`config.mk`:
```
export PLATFORM = ihp-sg13g2
export DESIGN_NAME = demux_router
export DESIGN_NICKNAME = d
export VERILOG_FILES = /design/src/rtl/demux_pkg.sv /design/src/rtl/sync_fifo.sv /design/src/rtl/demux_router.sv
export SDC_FILE = /design/constraint.sdc
export NUM_CORES = 1
export LEC_CHECK = 0
export ABC_CLOCK_PERIOD_IN_PS = 1660
export BUFFER_PORTS_ARGS = -buffer_cell sg13g2_buf_2
export CORE_UTILIZATION = 60
export CTS_BUF_LIST = sg13g2_buf_4
export DETAILED_ROUTE_END_ITERATION = 7
export GPL_TIMING_DRIVEN = 0
export PLACE_DENSITY = 0.83
export SLEW_MARGIN = 15
export SYNTH_ARGS = -nofsm -noshare
export SYNTH_HDL_FRONTEND = slang
export SYNTH_SLANG_ARGS = --single-unit
export TNS_END_PERCENT = 1
```
`constraint.sdc`:
```
create_clock -name clk -period 1.66 [get_ports clk]
set_clock_uncertainty 0.2 [all_clocks]
set_input_delay 0.332 -clock clk [delete_from_list [all_inputs] [get_ports clk]]
set_output_delay 0.332 -clock clk [all_outputs]
set_load 0.02 [all_outputs]
```
`src/rtl/demux_pkg.sv`:
```
// ============================================================================
// Module   : demux_pkg
// Brief    : Shared widths, select encoding and data type for demux_router.
// Revision : 1.0
// ============================================================================
`default_nettype none

package demux_pkg;

    localparam int DATA_W = 8;
    localparam int CNT_W  = 16;

    localparam logic SEL_A = 1'b1;
    localparam logic SEL_B = 1'b0;

    typedef logic [DATA_W-1:0] data_t;
    typedef logic [CNT_W-1:0]  cnt_t;

endpackage

`default_nettype wire

```
`src/rtl/sync_fifo.sv`:
```
// ============================================================================
// Module   : sync_fifo
// Brief    : Single-clock FIFO with extra-bit pointers; head byte reads 0 when empty.
// Revision : 1.0
// ============================================================================
`default_nettype none

module sync_fifo #(
    parameter int DEPTH  = 4,
    parameter int DATA_W = 8
) (
    input  logic              clk,
    input  logic              rst_n,
    input  logic              push,
    input  logic [DATA_W-1:0] push_data,
    input  logic              pop,
    output logic [DATA_W-1:0] pop_data,
    output logic              full,
    output logic              empty
);

    localparam int          AW      = $clog2(DEPTH);
    localparam logic [AW:0] PTR_ONE = {{AW{1'b0}}, 1'b1};

    logic [AW:0]       wr_ptr_q, wr_ptr_d;
    logic [AW:0]       rd_ptr_q, rd_ptr_d;
    logic [DATA_W-1:0] mem_q [DEPTH];
    logic [DATA_W-1:0] mem_d [DEPTH];

    // Same index with differing wrap bits means the writer is a full lap ahead.
    assign empty    = (wr_ptr_q == rd_ptr_q);
    assign full     = (wr_ptr_q[AW] != rd_ptr_q[AW]) &&
                      (wr_ptr_q[AW-1:0] == rd_ptr_q[AW-1:0]);
    assign pop_data = empty ? '0 : mem_q[rd_ptr_q[AW-1:0]];

    always_comb begin
        mem_d    = mem_q;
        wr_ptr_d = wr_ptr_q;
        rd_ptr_d = rd_ptr_q;
        if (push && !full) begin
            mem_d[wr_ptr_q[AW-1:0]] = push_data;
            wr_ptr_d                = wr_ptr_q + PTR_ONE;
        end
        if (pop && !empty) begin
            rd_ptr_d = rd_ptr_q + PTR_ONE;
        end
    end

    always_ff @(posedge clk or negedge rst_n) begin
        if (!rst_n) begin
            wr_ptr_q <= '0;
            rd_ptr_q <= '0;
            for (int i = 0; i < DEPTH; i++) begin
                mem_q[i] <= '0;
            end
        end else begin
            wr_ptr_q <= wr_ptr_d;
            rd_ptr_q <= rd_ptr_d;
            mem_q    <= mem_d;
        end
    end

endmodule

`default_nettype wire

```
`src/rtl/demux_router.sv`:
```
// ============================================================================
// Module   : demux_router
// Brief    : Routes input bytes into one of two per-port FIFOs by in_sel.
//            Define DEMUX_CNT_EN to add per-port delivered-byte counters.
// Revision : 1.0
// ============================================================================
`default_nettype none

module demux_router
    import demux_pkg::*;
#(
    parameter int DEPTH = 4
) (
    input  logic              clk,
    input  logic              rst_n,
    input  logic [DATA_W-1:0] in_data,
    input  logic              in_sel,
    input  logic              in_valid,
    output logic              in_ready,
    output logic [DATA_W-1:0] a_data,
    output logic              a_valid,
    input  logic              a_ready,
    output logic [DATA_W-1:0] b_data,
    output logic              b_valid,
`ifdef DEMUX_CNT_EN
    input  logic              b_ready,
    output logic [CNT_W-1:0]  a_count,
    output logic [CNT_W-1:0]  b_count
`else
    input  logic              b_ready
`endif
);

    logic a_full, a_empty, b_full, b_empty;
    logic push_a, push_b, pop_a, pop_b;
    logic accept;

    // Readiness looks only at fullness so it never depends on a same-cycle pop.
    always_comb begin
        in_ready = (in_sel == SEL_A) ? !a_full : !b_full;
        accept   = in_valid && in_ready;
        push_a   = accept && (in_sel == SEL_A);
        push_b   = accept && (in_sel == SEL_B);
        a_valid  = !a_empty;
        b_valid  = !b_empty;
        pop_a    = a_valid && a_ready;
        pop_b    = b_valid && b_ready;
    end

    sync_fifo #(
        .DEPTH  (DEPTH),
        .DATA_W (DATA_W)
    ) u_fifo_a (
        .clk       (clk),
        .rst_n     (rst_n),
        .push      (push_a),
        .push_data (in_data),
        .pop       (pop_a),
        .pop_data  (a_data),
        .full      (a_full),
        .empty     (a_empty)
    );

    sync_fifo #(
        .DEPTH  (DEPTH),
        .DATA_W (DATA_W)
    ) u_fifo_b (
        .clk       (clk),
        .rst_n     (rst_n),
        .push      (push_b),
        .push_data (in_data),
        .pop       (pop_b),
        .pop_data  (b_data),
        .full      (b_full),
        .empty     (b_empty)
    );

`ifdef DEMUX_CNT_EN
    cnt_t a_count_q, a_count_d;
    cnt_t b_count_q, b_count_d;

    always_comb begin
        a_count_d = a_count_q;
        b_count_d = b_count_q;
        if (pop_a) a_count_d = a_count_q + cnt_t'(1);
        if (pop_b) b_count_d = b_count_q + cnt_t'(1);
    end

    always_ff @(posedge clk or negedge rst_n) begin
        if (!rst_n) begin
            a_count_q <= '0;
            b_count_q <= '0;
        end else begin
            a_count_q <= a_count_d;
            b_count_q <= b_count_d;
        end
    end

    assign a_count = a_count_q;
    assign b_count = b_count_q;
`endif

endmodule

`default_nettype wire

```
Word level (Yosys, flattened, before mapping) --
Cells that the tools add are included.
Storage, ports and cells: flip-flop bits (word level) 76, output and inout bits 19, word-level logic and storage cells 65
Cells by class: $add $sub $neg 4, $lt $le $gt $ge 6, eq/ne operators 6, muxes and demuxes 15, bitwise operators 5, reductions and logical operators 17
Operators by type and width (number):
- 32-bit bitwise mux | 2
- 8-bit 2-to-1 mux | 8
- 8-bit binary-select mux with 2-bit select | 2
- 8-bit demux with 2-bit select | 2
- 1-bit logical AND | 13
- 3-bit by 1-bit adder with 3-bit output, second input constant | 4
- 3-bit greater-or-equal comparator, second input constant | 4
- 2-bit NOT with 3-bit output | 4
- 3-bit == test | 2
- 3-bit by 1-bit < comparator with 1-bit output, second input constant | 2
- 2-bit == test | 2
- 1-bit zero test | 4
- 1-bit inequality test | 2
- 1-bit 2-to-1 mux | 1
- 1-bit NOT | 1

Logic depth before layout (Yosys ltp) --
depth after elaboration 7, mapped depth 7, mapped depth without buffers 4

Cells and area by module --
From an unflattened synthesis, not the netlist that was laid out.
Unflattened totals: cells, all modules 261, area total of the unflattened synthesis 6588.1 um^2
Modules (own cells, without submodules):
- sync_fifo at u_fifo_b | instances 1, cells each 125, area each 3247.8 um^2
- sync_fifo at u_fifo_a | instances 1, cells each 126, area each 3244.1 um^2
- demux_router | instances 1, cells each 10, area each 96.2 um^2

Worst setup path after synthesis --
OpenSTA, ideal clock, no wires.
path type flip-flop to output port, from register u_fifo_b.rd_ptr_q[0], to output b_data[0], data arrival time 0.950 ns, data required time 1.128 ns, setup slack 0.178 ns, cell stages (with the launch flop) 5, cell sequence dfrbpq_1 -> buf_4 -> buf_1 -> mux4_1 -> and2_1
Between the ends: cells in the longest elaborated chain, start to end 5
Ends and longest elaborated chain:
- start, declared | line sync_fifo.sv:26 | logic [AW:0] rd_ptr_q, rd_ptr_d;
- start signal, assigned | line sync_fifo.sv:58 | rd_ptr_q <= rd_ptr_d;
- 2-bit NOT with 3-bit output (implied by the code) | line sync_fifo.sv:34 | assign pop_data = empty ? '0 : mem_q[rd_ptr_q[AW-1:0]];
- 8-bit binary-select mux with 2-bit select | line sync_fifo.sv:34
- 8-bit 2-to-1 mux (implied by the code) (2 in series) | line sync_fifo.sv:34
- 8-bit 2-to-1 mux (*) | line sync_fifo.sv:34
- end, declared | line demux_router.sv:23 | output logic [DATA_W-1:0] b_data,
Every way passes the cells marked *; elsewhere a longest branch is shown, timed or not. The select of a mux whose other input is x is not followed.

Worst setup path after layout --
from register u_fifo_a.rd_ptr_q[0], to output a_data[1]
Between the ends: cells in the longest elaborated chain, start to end 5
Ends and longest elaborated chain:
- start, declared | line sync_fifo.sv:26
- start signal, assigned | line sync_fifo.sv:58
- 2-bit NOT with 3-bit output (implied by the code) | line sync_fifo.sv:34
- 8-bit binary-select mux with 2-bit select | line sync_fifo.sv:34
- 8-bit 2-to-1 mux (implied by the code) (2 in series) | line sync_fifo.sv:34
- 8-bit 2-to-1 mux (*) | line sync_fifo.sv:34
- end, declared | line demux_router.sv:20 | output logic [DATA_W-1:0] a_data,
Marked as above.

==> qor.txt <==
Status: complete, but fails checks
Failing checks: fanout limit, setup timing
Critical R2R Launch: u_fifo_b.rd_ptr_q[0]
Reg2Reg Setup Slack: -0.05 ns
HP Class: in2reg
Fin. Hold Viols: 0
Final nets: 342
Cts hold-fix bufs: 0
Multi-input gate area in the final layout: 2493 um^2
Synth area leaders: dfrbpq_1, mux2_1, mux4_1, xnor2_1, and2_1
Inserted Clock Buffers: 17
CP Class: reg2out
CTS tree: done
Fin crit share: 103.5%
Synth area leader: dfrbpq_1
Post-place setup slack: -0.1554 ns
FILL cells: 350
Worst hold path startpoint: b_ready
Slew @ Worst Pin: 0.6499 ns
Number of global-route vias before repair: 2,483
Nature of the critical path endpoint: output pin
Max stage delay on crit path: 0.23 ns
Worst hold path stage count: 3
Initial antenna violation count: 0
Power Dens Cells: 1097 nW/um^2
Mapped Area: 6350 um^2
Hold Slack: 0.04745 ns
Crit path time final: 1.718 ns
Crit-path most repeated cell: buf_2
P&R area growth vs syn: 17.43%
Worst path arrival time: 1.19 ns
Setup ws final: -0.05766 ns
Synth cell count leaders: dfrbpq_1, mux2_1, and2_1, mux4_1, xnor2_1
Placed Area: 6793 um^2
Unrepaired setup endpoints after global routing: true
Sequential cell area fraction in the yosys report: 58.63%
Number of inserted diodes: 0
Count leader, synth: dfrbpq_1
Post-Synthesis Cells: 234
DR pass1 iterations: 4
Leak: 229.6 nW
Fmax: 582.2 MHz
DRC viols: 0
GRT Total Usage: 8.366%
Seq cells post-synth: 76
R2r endpoint: u_fifo_b.mem_q[23]
Worst Setup Start Kind: register
Via count: 2,219
Required @ worst endpoint: 1.13 ns
Clock buffer depth: 2
Skew-Pair Late Insertion Delay: 0.28 ns
Mapped Nets: 248
Worst-path clk slew: 0.04 ns
CP Max Fanout: 8
Max-cap violations: 0
# port buffers: 32
Largest net degree at the start of global routing: 17
DR vias/cell: 6.724
Slew Viols, Final: 0
Share of cells above drive strength 1: 26.06%
1st-iter DRT viols: 193
Synth Area per Inst: 27.14 um^2
Crit path cell chain: xnor2_1, nand3b_1, buf_2, buf_8, and2_1, buf_2
First-pass GRT wire length: 17,360 um
Setup violators final: 31
Total core area: 10,050 um^2
Full die area: 19,010 um^2
Starting Density: 63.20%
Top cell type's share of synthesized area: 58.63%
Clk root buf: buf_4
Die Y-Extent: 137.9 um
Row cnt: 26
DP HPWL: 7273 um
Well-tap cell count: 0
Max-slew headroom: 74.08%
Top Ports: 33
Sink Count: 76
Worst IR Drop VDD: 10.48 mV
CP max-delay cell: dfrbpq_2
Antenna Nets Post-Route: 0
Syn. warnings: 1
RePlAce Congestion: 0.4727
Avg WL per Cell: 33.52 um
Routed WL: 11,060 um
R2R depth: 6
Most common flop cell mapped by yosys: dfrbpq_1
Design area: 7457 um^2
Register area: 3741 um^2
Max-fanout violation count: 1
Die span in x: 137.9 um
GRT Residual Overflow: 0
H-tree levels: 4
Min-Delay Endpoint: u_fifo_b.rd_ptr_q[0]
Unique cell type count in the Yosys netlist: 20
## flip-flops by register name, summed over array words and instances, names as in the netlist
signal / cells
u_fifo_a.mem_q: 32
u_fifo_b.mem_q: 32
u_fifo_a.rd_ptr_q: 3
u_fifo_a.wr_ptr_q: 3
u_fifo_b.rd_ptr_q: 3
u_fifo_b.wr_ptr_q: 3
## repair_timing
item | 4_1_cts | 5_1_grt
gates resized for setup | 30 | 15
pin swaps | 11 | 8
setup endpoints to repair | 32 | 82
setup buffers | 26 | 2
## worst max path at each step
| stage | start | to | slack [ns] | depth (start not counted) |
|---|---|---|---|---|
| after floorplan | u_fifo_b.rd_ptr_q[0] | b_data[0] | 0.18 | 4 |
| after global placement | in_sel | u_fifo_b.mem_q[11] | -0.13 | 5 |
| after CTS | u_fifo_b.rd_ptr_q[0] | b_data[4] | -0.02 | 5 |
| after global routing | u_fifo_b.rd_ptr_q[0] | u_fifo_b.mem_q[11] | -0.14 | 6 |
| final | u_fifo_a.rd_ptr_q[0] | a_data[1] | -0.06 | 6 |
| after detailed placement | in_sel | u_fifo_b.mem_q[11] | -0.16 | 5 |
## power breakdown
| part | internal [W] | switching [W] |
|---|---|---|
| sequential | 0.00376 | 0.000340 |
| clock | 0.000380 | 0.000411 |
| combinational | 0.00195 | 0.00134 |
| total | 0.00609 | 0.00209 |
## per-layer routing
| layer | vias up | track usage [%] | routed length, um |
|---|---|---|---|
| Metal1 | 1122 | - | - |
| Metal2 | 1064 | 22.45 | 6333 |
| Metal3 | 33 | 12.26 | 4570 |
| Metal4 | 0 | 0.04854 | 158 |
| Metal5 | - | 0 | 0 |
## final cells by class
type                    instances  share of cell area, %
clock inverters                 4                 0.2920
inverters                       3                 0.2190
flip-flops and latches         76                  50.17
repair buffers                 76                  10.78
clock buffers                  17                  3.309
plain buffers                  12                  1.800
multi-input cells             142                  33.43
## logic make-up after synthesis
kind of cell	synth area share (%)
xor+xnor	4.114
flops	58.63
simple gates	7.257
buf+inv	2.114
mux	27.89
## placed cells by master (no fill, tap or decap), drive strengths merged
cell    count
buf       105
mux4       16
inv         7
dfrbpq     76
mux2       64
nand4       8
and4        1
nand2       3
nand3       3
nand3b      2
xor2        3
nor3        1
and2       16
or4         1
nor2        2
nor2b       4
xnor2      15
nor4        3
## per-stage QoR
stage | instances | utilization (%) | total power (W) | TNS, ns
after CTS | 332 | 73.04 | 0.007939 | -0.2688
after global routing | 330 | 74.21 | 0.008551 | -3.694
final | 330 | 74.21 | 0.008182 | -1.043
after floorplan | 234 | - | 0.005994 | 0
after detailed placement | 287 | 67.61 | 0.006845 | -5.118
after global placement | 266 | 66.09 | 0.006712 | -3.136
## critical path: cells and delay by family (launching register included)
family | cells | cell delay, ns
xor gates and xnor gates | 1 | 0.13
buffers and inverters | 3 | 0.32
DFF | 1 | 0.23
and+or+nand+nor | 2 | 0.23
Note: power is estimated with default switching activity, not from simulation.
